## config.mk

```make
export PLATFORM = asap7
export DESIGN_NAME = worker_ctrl
export DESIGN_NICKNAME = d
export VERILOG_FILES = /design/src/rtl/graph_pkg.sv /design/src/rtl/ctrl_tag_pipe.sv /design/src/rtl/worker_ctrl.sv
export SDC_FILE = /design/constraint.sdc
export NUM_CORES = 1
export LEC_CHECK = 0
export ABC_CLOCK_PERIOD_IN_PS = 540
export CAP_MARGIN = 20
export CORE_MARGIN = 1
export CORE_UTILIZATION = 40
export CORNER = BC
export DETAILED_ROUTE_END_ITERATION = 8
export DONT_BUFFER_PORTS = 1
export HOLD_SLACK_MARGIN = 8.0
export PLACE_DENSITY = 0.65
export SLEW_MARGIN = 20
export SYNTH_ARGS = -nofsm -noshare
export SYNTH_HDL_FRONTEND = slang
export SYNTH_SLANG_ARGS = --single-unit
export TNS_END_PERCENT = 10
```

## constraint.sdc

```tcl
# times in ps, capacitances in fF
create_clock -name clk -period 540 [get_ports clk]
set_input_delay 54 -clock clk [delete_from_list [all_inputs] [get_ports clk]]
set_output_delay 54 -clock clk [all_outputs]
set_load 3 [all_outputs]
```

## src/rtl/graph_pkg.sv

```systemverilog
// graph_pkg: shared FSM encoding, tag layout and derived constants for worker_ctrl
package graph_pkg;
    localparam int DEF_Q = 16;
    localparam int DEF_VID_ADDR_SPACE = 4;
    localparam int DEF_SUB_BW = 4;
    localparam int DEF_PIPE_LAT = 4;
    localparam int ROWS = 1 << DEF_VID_ADDR_SPACE;
    localparam int NSUB = 1 << DEF_SUB_BW;
    localparam int DONE_CYCLES = ROWS * (2 + DEF_Q * NSUB) + DEF_PIPE_LAT + 1;
    typedef enum logic [2:0] {IDLE, RD_VID, LAT_VID, SCAN, DRAIN, DONE} state_t;
    typedef struct packed {
        logic valid;
        logic first;
        logic last;
        logic row_end;
        logic [3:0] q;
        logic [DEF_VID_ADDR_SPACE-1:0] row;
    } tag_t;
endpackage

```

## src/rtl/ctrl_tag_pipe.sv

```systemverilog
// ctrl_tag_pipe: en-gated tag delay line with sync clear and in-flight flag
module ctrl_tag_pipe
    import graph_pkg::*;
#(
    parameter int DEPTH = DEF_PIPE_LAT
) (
    input  logic clk,
    input  logic rst,
    input  logic en,
    input  tag_t din,
    output tag_t dout,
    output logic pending
);
    tag_t stage [DEPTH];
    always_ff @(posedge clk) begin
        if (rst) begin
            for (int i = 0; i < DEPTH; i++) stage[i] <= '0;
        end else if (en) begin
            stage[0] <= din;
            for (int i = 1; i < DEPTH; i++) stage[i] <= stage[i-1];
        end
    end
    assign dout = stage[DEPTH-1];
    // The output stage is excluded so DRAIN exits while the last tag is being consumed.
    always_comb begin
        pending = 1'b0;
        for (int i = 0; i < DEPTH - 1; i++) pending = pending | stage[i].valid;
    end
endmodule

```

## src/rtl/worker_ctrl.sv

```systemverilog
// worker_ctrl: row/sub-batch sequencer feeding one partition worker
module worker_ctrl
    import graph_pkg::*;
#(
    parameter int Q = DEF_Q,
    parameter int VID_BW = 16,
    parameter int VID_ADDR_SPACE = DEF_VID_ADDR_SPACE,
    parameter int SUB_BW = DEF_SUB_BW,
    parameter int DIST_ADDR_SPACE = 16,
    parameter int LOC_ADDR_SPACE = 4,
    parameter int NEXT_ADDR_SPACE = 4,
    parameter int PRO_ADDR_SPACE = 4,
    parameter int PIPE_LAT = DEF_PIPE_LAT,
    parameter int BATCH_BW = 8
) (
    input  logic                       clk,
    input  logic                       rst,
    input  logic                       en,
    input  logic                       start,
    input  logic [BATCH_BW-1:0]        batch_num,
    input  logic [Q*VID_BW-1:0]        vid_rdata,
    output logic                       vid_ren,
    output logic [VID_ADDR_SPACE-1:0]  vid_raddr,
    output logic                       dist_ren,
    output logic [DIST_ADDR_SPACE-1:0] dist_raddr,
    output logic                       loc_ren,
    output logic [LOC_ADDR_SPACE-1:0]  loc_raddr,
    output logic                       acc_clr,
    output logic                       acc_en,
    output logic                       acc_last,
    output logic [3:0]                 acc_q,
    output logic                       next_wen,
    output logic [NEXT_ADDR_SPACE-1:0] next_waddr,
    output logic                       pro_wen,
    output logic [PRO_ADDR_SPACE-1:0]  pro_waddr,
    output logic [BATCH_BW-1:0]        cur_batch,
    output logic                       busy,
    output logic                       done
);
    state_t state, nxt;
    logic [VID_ADDR_SPACE-1:0] row;
    logic [3:0] q;
    logic [SUB_BW-1:0] sub;
    logic [VID_BW-1:0] vid [Q];
    logic last_issue, pending;
    tag_t tag_in, tag_out;
    assign last_issue = q == 4'(Q - 1) && sub == '1;
    always_comb begin
        nxt = state;
        case (state)
            IDLE:    nxt = start ? RD_VID : IDLE;
            RD_VID:  nxt = LAT_VID;
            LAT_VID: nxt = SCAN;
            SCAN:    nxt = last_issue ? (row == '1 ? DRAIN : RD_VID) : SCAN;
            DRAIN:   nxt = pending ? DRAIN : DONE;
            default: nxt = IDLE;
        endcase
    end
    always_ff @(posedge clk) begin
        if (rst) begin
            state <= IDLE;
            row <= '0;
            q <= '0;
            sub <= '0;
            cur_batch <= '0;
            vid <= '{default: '0};
        end else if (en) begin
            state <= nxt;
            if (state == IDLE && start) begin
                row <= '0;
                cur_batch <= batch_num;
            end
            if (state == LAT_VID) begin
                for (int i = 0; i < Q; i++) vid[i] <= vid_rdata[(Q-i)*VID_BW-1 -: VID_BW];
                q <= '0;
                sub <= '0;
            end
            if (state == SCAN) begin
                sub <= sub + 1'b1;
                if (sub == '1) q <= q + 1'b1;
                if (last_issue && row != '1) row <= row + 1'b1;
            end
        end
    end
    // Each issue carries enough context to drive the worker strobes and row commit later.
    always_comb begin
        tag_in = '0;
        tag_in.valid = state == SCAN;
        tag_in.first = sub == '0;
        tag_in.last = sub == '1;
        tag_in.row_end = last_issue;
        tag_in.q = q;
        tag_in.row = row;
    end
    ctrl_tag_pipe #(.DEPTH(PIPE_LAT)) u_pipe (
        .clk(clk),
        .rst(rst),
        .en(en),
        .din(tag_in),
        .dout(tag_out),
        .pending(pending)
    );
    assign vid_ren = en && state == RD_VID;
    assign vid_raddr = row;
    assign dist_ren = en && state == SCAN;
    assign loc_ren = dist_ren;
    assign dist_raddr = {vid[q][DIST_ADDR_SPACE-SUB_BW-1:0], sub};
    assign loc_raddr = sub;
    assign acc_en = en && tag_out.valid;
    assign acc_clr = acc_en && tag_out.first;
    assign acc_last = acc_en && tag_out.last;
    assign acc_q = tag_out.q;
    assign next_wen = acc_en && tag_out.row_end;
    assign pro_wen = next_wen;
    assign next_waddr = tag_out.row;
    assign pro_waddr = tag_out.row;
    assign busy = state != IDLE;
    assign done = en && state == DONE;
endmodule

```

==> results of run 1 <==
-- worst max-delay path: stages (launching register included) --
cell      delay [ps]
DFFHQNx2          44
INVx2             35
OA211x2           71
OA21x2            20
AO21x1            16
AO21x1            25
-- layer usage --
| layer | global-route usage, % | vias to the layer above | share of wire, % |
|---|---|---|---|
| M1 | - | 5259 | - |
| M2 | 20.9 | 7490 | 38 |
| M3 | 18.3 | 835 | 48 |
| M4 | 3.75 | 179 | 9.3 |
| M5 | 2.98 | 2 | 4.7 |
| M6 | 0 | 2 | 0 |
| M7 | 0 | - | 0.11 |
-- placed cells by master (no fill, tap or decap), types with 15 or more instances in the layout --
master / Yosys / final
OAI21x1: 17 / 17
BUFx2: 98 / 405
OA21x2: 21 / 21
NAND2x1: 293 / 293
AND2x2: 56 / 56
BUFx16f: 0 / 15
AO21x1: 85 / 85
OR2x2: 16 / 16
DFFHQNx1: 263 / 261
INVx1: 87 / 85
OA211x2: 297 / 297
-- final timing paths --
path                                     startpoint             endpoint  slack [ps]  cells after the start
worst max-delay path                           q[0]        dist_raddr[5]         168                      5
worst min-delay path                  vid_rdata[11]              vid[11]          11                      2
worst max register to register             state[2]             vid[214]         186                      6
worst min register to register  u_pipe.stage[0][10]  u_pipe.stage[0][10]          36                      1
-- registers in the layout, summed over array words and instances (netlist names) --
| signal | count |
|---|---|
| cur_batch | 8 |
| loc_raddr | 4 |
| q | 4 |
| state | 3 |
| u_pipe.stage | 48 |
| vid | 192 |
| vid_raddr | 4 |
-- layout make-up --
cell class                      instances  area [um2]
Fill cell                            2205         239
Multi-Input combinational cell        865        87.2
Sequential cell                       263        76.7
Timing Repair Buffer                  417        31.7
Clock buffer                           25        6.42
Tap cell                              156        4.55
Inverter                               90        4.02
Clock inverter                          1      0.0729
-- logic make-up (layout without fill, tap and decap cells) --
kind of cell,after synthesis,in the layout,synth area share [%]
buf+inv,237,533,10.5
simple gates,410,410,19.8
xor+xnor,2,2,0.175
compound gates,453,453,27.7
flops,263,263,41.9
-- through the flow --
stage | power [mW] | setup WS [ps] | util [%] | hold WS [ps] | cell area [um2]
global route | 1.62 | 158 | 46.9 | 9.02 | 211
CTS | 1.57 | 161 | 44.9 | -5.67 | 202
finish | 1.58 | 168 | 46.9 | 11.4 | 211
global placement | 0.946 | 233 | 38.7 | 35.8 | 174
floorplan | 0.952 | 314 | - | 34.7 | 183
detailed placement | 0.947 | 232 | 38.8 | 36.0 | 174
-- power groups by stage --
| stage | Combinational, mW | Clock, mW | Sequential (mW) |
|---|---|---|---|
| final | 0.185 | 0.599 | 0.797 |
| after global routing | 0.193 | 0.626 | 0.798 |
| after detailed placement | 0.125 | 0 | 0.821 |
| after CTS | 0.166 | 0.604 | 0.798 |
| after global placement | 0.124 | 0 | 0.821 |
| after floorplan | 0.133 | 0 | 0.819 |
-- timing repair --
action                                 in CTS  in global routing
resized for setup                           0                  0
hold buffers                              284                119
endpoints found under the hold margin     212                 60
==> results.toml, run 1 <==
[cts]
htreeDepth = 1
cts_tree = "done"
cts_root_buf = "BUFx8"
cts_buffers = 16
clk_pin_slew_worst_paths_ps = 15
cts_setup_buffers = 0
clock_latency_ps = 65
clk_path_buf_depth = 3
cts_num_sinks = 263

[grt]
grt_max_degree = 115
overflow = 0
grt_pass1_wl_um = 6600
grt_usage_pct = 9.39
grt_pass1_vias = 11900

[synthesis]
ys_top_cells_by_count = "OA211x2, NAND2x1, DFFHQNx1, BUFx2, INVx1"
synth_area_per_cell_um2 = 0.134
netlist_top_cells_area = "DFFHQNx1, OA211x2, NAND2x1"
synthMostInstantiatedCell = "OA211x2"
synth_top_area_share_pct = 41.9
synth_fp_nets = 1633
synth_warnings = 1
async_flop_share_pct = 0
synth_cells = 1365
synth_cell_type_count = 31
synth_largest_area_cell = "DFFHQNx1"
synth.cell_area_um2 = 183
ys_seq_area_share_pct = 41.9
ys_seq_elements = 263
ys.flop_type = "DFFHQNx1"

[job]
maxCapViolations = 0

[power_and_ir_drop]
pwr_density_cell_mw_per_mm2 = 7500
share_seq_of_total_power_pct = 50.4
clock_power_share_pct = 37.9
internal_power_mw = 1.21
power_frac_comb_pct = 11.7
max-vdd-ir-drop_mv = 3.88
p_sw_share_pct = 23.2
power.switching_mw = 0.367
p_leak_nw = 145

[worst_setup_path]
worstSetupEndpointType = "output pin"
worstSetupPathType = "reg -> out"
startpoint_type = "flip-flop"
cp_data_required_time_ps = 486
cp_max_fo = 51
arrival_ps = 318

[layout]
diodes = 0
final_cells = 1817
nets = 1921
area_growth_pct = 15.1
final_layout_size_suffix_gt1_share_pct = 50.9

[floorplan]
dieArea_um2 = 547
die_x_um = 23.4
io_pins = 322
rows = 78
start_util_pct = 40.8
design.core.area_um2 = 449
die_height_um = 23.4

[routing]
wirelength_um = 4540
routedWlPerCell_um = 2.50
ant_nets = 0
drt_first_pass_iters = 4
num_vias = 13800
wl_m2_um = 1720
wl_m4_um = 421
drt_iter0_drc = 455
routed_via_density = 7.58
drcViolationCount = 0
dr_wl_m3_um = 2170

[timing]
fmax_mhz = 2690
finalSetupTns_ps = 0
hold_viol_final = 0
rsz0062_at_grt = "false"
fin_crit_sh_pct = 69.0
report.final.slew_viol_count = 0
setup_viol = 0
worstMarginPinSlew_ps = 255
relSlewSlack_pct = 20.4
fin_skew_ps = 5.30
fin_crit_ps = 372

[placement]
gp_congestion = 0.553
dp.cells = 1387
port_buffers = 0
dp_hpwl_um = 2930

[status]
status = "complete, no violations"

[min_path]
hold_class = "in -> reg"
Power figures use the tool's default switching activity.
==> run 2, diff against run 1 <==
Settings changed: ABC_CLOCK_PERIOD_IN_PS 540 to 310, PLACE_DENSITY 0.65 to 0.67.
Clock period 540 ps to 310 ps, I/O delays scaled along.
==> run 2 against run 1 <==
The flow now finishes with violations (negative hold slack); combinational power is 110% higher; routed wire length is 7.8% higher; sequential share of layout area is 2.8 points lower; via count is 8.5% higher; core utilization is 3.9 points higher; sequential cell count stayed put; hold slack worse by 14 ps; first-iteration DRC count is 4.0% lower.
==> results.toml, run 2 (same netlist as run 1, synthesis figures left out) <==
[status]
status = "finished with violations"
failed_checks = "negative hold slack"

[placement]
dp_hpwl_um = 2970
port_buffers = 0
placed_area_um2 = 175
gp_congestion = 0.576

[timing]
worstMarginPinSlew_ps = 233
fin_crit_ps = 305
finalSetupTns_ps = 0
rsz0062_at_grt = "false"
hold_viol_final = 65
relSlewSlack_pct = 27.2
report.final.slew_viol_count = 0
hold_slack_ps = -2.88
fin_crit_sh_pct = 98.4
setup_viol = 0
fmax_mhz = 3280
fin_skew_ps = 5.31

[worst_setup_path]
cp_max_fo = 63
arrival_ps = 274
cp_data_required_time_ps = 279
worstSetupEndpointType = "output pin"
reg2reg_depth = 6
startpoint_type = "flip-flop"
worstSetupPathType = "reg -> out"

[cts]
cts_buffers = 16
clock_latency_ps = 65
cts_tree = "done"
cts_root_buf = "BUFx8"
clk_pin_slew_worst_paths_ps = 15
cts_num_sinks = 263
clk_path_buf_depth = 3
htreeDepth = 1

[floorplan]
start_util_pct = 40.8
design.core.area_um2 = 449
io_pins = 322
dieArea_um2 = 547
die_height_um = 23.4
rows = 78
die_x_um = 23.4

[routing]
dr_wl_m3_um = 2410
wirelength_um = 4890
wl_m4_um = 455
wl_m2_um = 1770
drcViolationCount = 0
routed_via_density = 7.24
ant_nets = 0
num_vias = 14900
routedWlPerCell_um = 2.37
drt_first_pass_iters = 4
drt_iter0_drc = 437

[grt]
grt_max_degree = 71
grt_pass1_wl_um = 6550
grt_pass1_vias = 11800
grt_usage_pct = 9.31
overflow = 0

[power_and_ir_drop]
pwr_density_cell_mw_per_mm2 = 12300
max-vdd-ir-drop_mv = 7.65
p_leak_nw = 155

[layout]
seqCellArea_um2 = 76.7
final_common_cell = "BUFx2"
final_core_util_pct = 50.8
top_regs = "vid x192, u_pipe.stage x48, cur_batch x8"
multi_input_area_um2 = 87.2
diodes = 0
nets = 2164
largest_reg_flops = 192
final_cell_mix = "BUFx2, OA211x2, NAND2x1"
largest_register = "vid"
final_cell_area_um2 = 228
area_growth_pct = 24.6
final_layout_size_suffix_gt1_share_pct = 57.2
fillers = 2011

[min_path]
hold_class = "in -> reg"
worstHoldPathCells = 3

[job]
maxCapViolations = 0
==> run 2: changes by cell type in the layout (fill, tap and decap cells not counted), moves of 2 or more <==
cell    delta
BUFx3     +13
BUFx6f     +4
BUFx2    +230
BUFx24     -2
==> run 2: stage by stage <==
step           instances  total power [mW]  hold WS, ps  setup WS [ps]
2_1_floorplan       1365              1.66         34.7            107
3_3_place_gp        1401              1.65         28.6           63.0
3_5_place_dp        1401              1.65         28.7           63.4
4_1_cts             1716              2.71        -28.2           8.72
5_1_grt             2061              2.86        -6.96           1.83
6_report            2061              2.80        -2.88           4.92
==> run 2: where the power goes <==
part           total, mW  switching, mW  internal (mW)
sequential          1.39         0.0350           1.35
clock               1.02          0.477          0.542
combinational      0.394          0.163          0.231
==> run 2: critical path: stages, from the launching register on <==
cell and delay, ps:
DFFHQNx2 49, INVx2 8, BUFx8 30, OA211x2 46, AO21x1 17, AO21x1 15, AO21x1 25
==> run 2: per-layer routing <==
metal  track usage (%)  share of wire, %  up-vias
M1                   -                 -     5746
M2                20.6                36     7996
M3                17.9                49      986
M4                4.03               9.3      203
M5                3.14               5.0        0
M6                   0                 0        0
M7                   0                 0        -
==> run 2: final timing paths <==
| path | from | slack, ps | end |
|---|---|---|---|
| min | vid_rdata[232] | -3 | vid[232] |
| max reg2reg | state[0] | 41 | vid[83] |
| max | q[0] | 5 | dist_raddr[15] |
| min reg2reg | u_pipe.stage[0][10] | 37 | u_pipe.stage[0][10] |
==> run 2: timing repair <==
action / in CTS / in global routing
hold endpoints to repair: 238 / 201
setup endpoints to repair: 12 / 12
hold buffers: 287 / 345
resized for setup: 0 / 1
pin swaps: 0 / 5
setup buffers: 1 / 0
==> run 2: area by class of cell <==
class                           count  share of cell area, %
Timing Repair Buffer              660                   21.5
Inverter                           90                   1.76
Tap cell                          156                   1.99
Sequential cell                   263                   33.6
Multi-Input combinational cell    865                   38.2
Clock buffer                       25                   2.65
Clock inverter                      2                  0.230
==> run 3, diff against run 2 <==
Settings changed: CORE_UTILIZATION 40 to 45, PLACE_DENSITY 0.67 to 0.72.
==> run 3 against run 2 <==
Critical path depth rose by 1; register-to-register slack worse by 19 ps; core utilization up 6.9 points; critical endpoint is now dist_raddr[4]; the flow still finishes with violations (negative hold slack); routed wire length grew 6.3%; largest power group unchanged; design area grew 1.8%.
==> results.toml, run 3 (same netlist as run 1, synthesis figures left out) <==
[status]
status = "finished with violations"
failed_checks = "negative hold slack"

[cts]
cts_tree = "done"
clk_path_buf_depth = 3
clock_latency_ps = 78
htreeDepth = 1
cts_root_buf = "BUFx4"
clk_pin_slew_worst_paths_ps = 13
cts_num_sinks = 263
cts_buffers = 31

[timing]
rsz0062_at_grt = "true"
setup_viol = 0
fin_skew_ps = 6.66
worstMarginPinSlew_ps = 249
setup_ws_ps = 6.34
fin_crit_ps = 304
fin_crit_sh_pct = 98.0
relSlewSlack_pct = 22.1
report.final.slew_viol_count = 0
fmax_mhz = 3290
hold_slack_ps = -14.5
hold_viol_final = 125

[routing]
drt_first_pass_iters = 4
wirelength_um = 5200
routed_via_density = 7.45
ant_nets = 0
routedWlPerCell_um = 2.48
drt_iter0_drc = 473
drcViolationCount = 0
num_vias = 15600

[layout]
fillers = 1734
final_cell_mix = "BUFx2, OA211x2, NAND2x1"
diodes = 0
final_cells = 2095
final_common_cell = "BUFx2"
top_regs = "vid x192, u_pipe.stage x48, cur_batch x8"
final_layout_size_suffix_gt1_share_pct = 58.9
area_growth_pct = 26.9
final_cell_area_um2 = 232
largest_register = "vid"
nets = 2197
largest_reg_flops = 192

[placement]
placed_area_um2 = 175
dp_hpwl_um = 2880
port_buffers = 0
gp_congestion = 0.561
dp.cells = 1391
pre_cts_slack_ps = 67.0

[worst_setup_path]
worstSetupPathType = "reg -> out"
cp_max_fo = 19
worstSetupEndpointType = "output pin"
cp_slowest_cell = "DFFHQNx2"
slowest_delay_ps = 50
arrival_ps = 273
reg2reg_slack_ps = 22
cp_data_required_time_ps = 279
startpoint_type = "flip-flop"
path_buf_inv = 2
path_cells = "BUFx3 > BUFx8 > AND2x2 > AO21x1 > AOI22x1 > OA211x2 > AO21x2"
cp_top_family = "compound AO/OA/AOI/OAI gates"

[power_and_ir_drop]
finalPower_mw = 2.87
pwr_density_cell_mw_per_mm2 = 12300
p_leak_nw = 163
max-vdd-ir-drop_mv = 5.52

[grt]
overflow = 0
grt_max_degree = 79
grt_pass1_wl_um = 6560
grt_usage_pct = 10.5
grt_pass1_vias = 12200

[floorplan]
start_util_pct = 45.5
design.core.area_um2 = 402
die_x_um = 22.2
rows = 74
die_height_um = 22.2
dieArea_um2 = 491
io_pins = 322

[min_path]
hold_class = "in -> reg"

[job]
maxCapViolations = 0
run 3: stage by stage:
step                      util [%]  setup TNS, ps
after detailed placement      43.5              0
after global routing          57.7          -14.3
final                         57.7              0
after floorplan                  -              0
after CTS                     50.9              0
after global placement        43.5              0
run 3: final timing paths:
kind                  startpoint                  end  depth (start not counted)
max                         q[0]        dist_raddr[4]                          7
min                 vid_rdata[5]               vid[5]                          3
max reg2reg             state[2]              vid[89]                          7
min reg2reg  u_pipe.stage[0][10]  u_pipe.stage[0][10]                          1
run 3: layout make-up:
class	instances	area (um2)	area share, %
Timing Repair inverter	1	0.0875	0.0376
Multi-Input combinational cell	865	87.7	37.7
Sequential cell	263	76.7	33.0
Clock buffer	51	7.60	3.27
Timing Repair Buffer	677	51.8	22.3
Inverter	90	4.17	1.79
Tap cell	148	4.32	1.86
run 3: what timing repair did:
action | 4_1_cts | 5_1_grt
hold endpoints to repair | 244 | 201
resized for setup | 12 | 33
pin swaps | 4 | 9
endpoints found under the setup margin | 12 | 12
gates cloned | 1 | 5
setup buffers | 2 | 4
hold buffers | 291 | 350
run 3: worst reg2reg max path: stages, from the launching register on:
cell      delay [ps]
DFFHQNx1          62
NAND2x2           17
OR3x4             59
BUFx6f            64
NAND2x1           29
OA211x2           23
BUFx2             14
BUFx2             12
run 3: power by group:
group | internal, mW | switching [mW]
Combinational | 0.229 | 0.166
Sequential | 1.36 | 0.0362
Clock | 0.613 | 0.465
Total | 2.20 | 0.667
run 3: metal layers:
layer | up-vias | routed length [um] | GRT usage [%]
M7 | - | 0 | 0
M6 | 0 | 0 | 0
M1 | 5821 | - | -
M4 | 248 | 638 | 3.56
M3 | 1299 | 2590 | 21.1
M2 | 8236 | 1700 | 23.1
M5 | 0 | 272 | 3.52
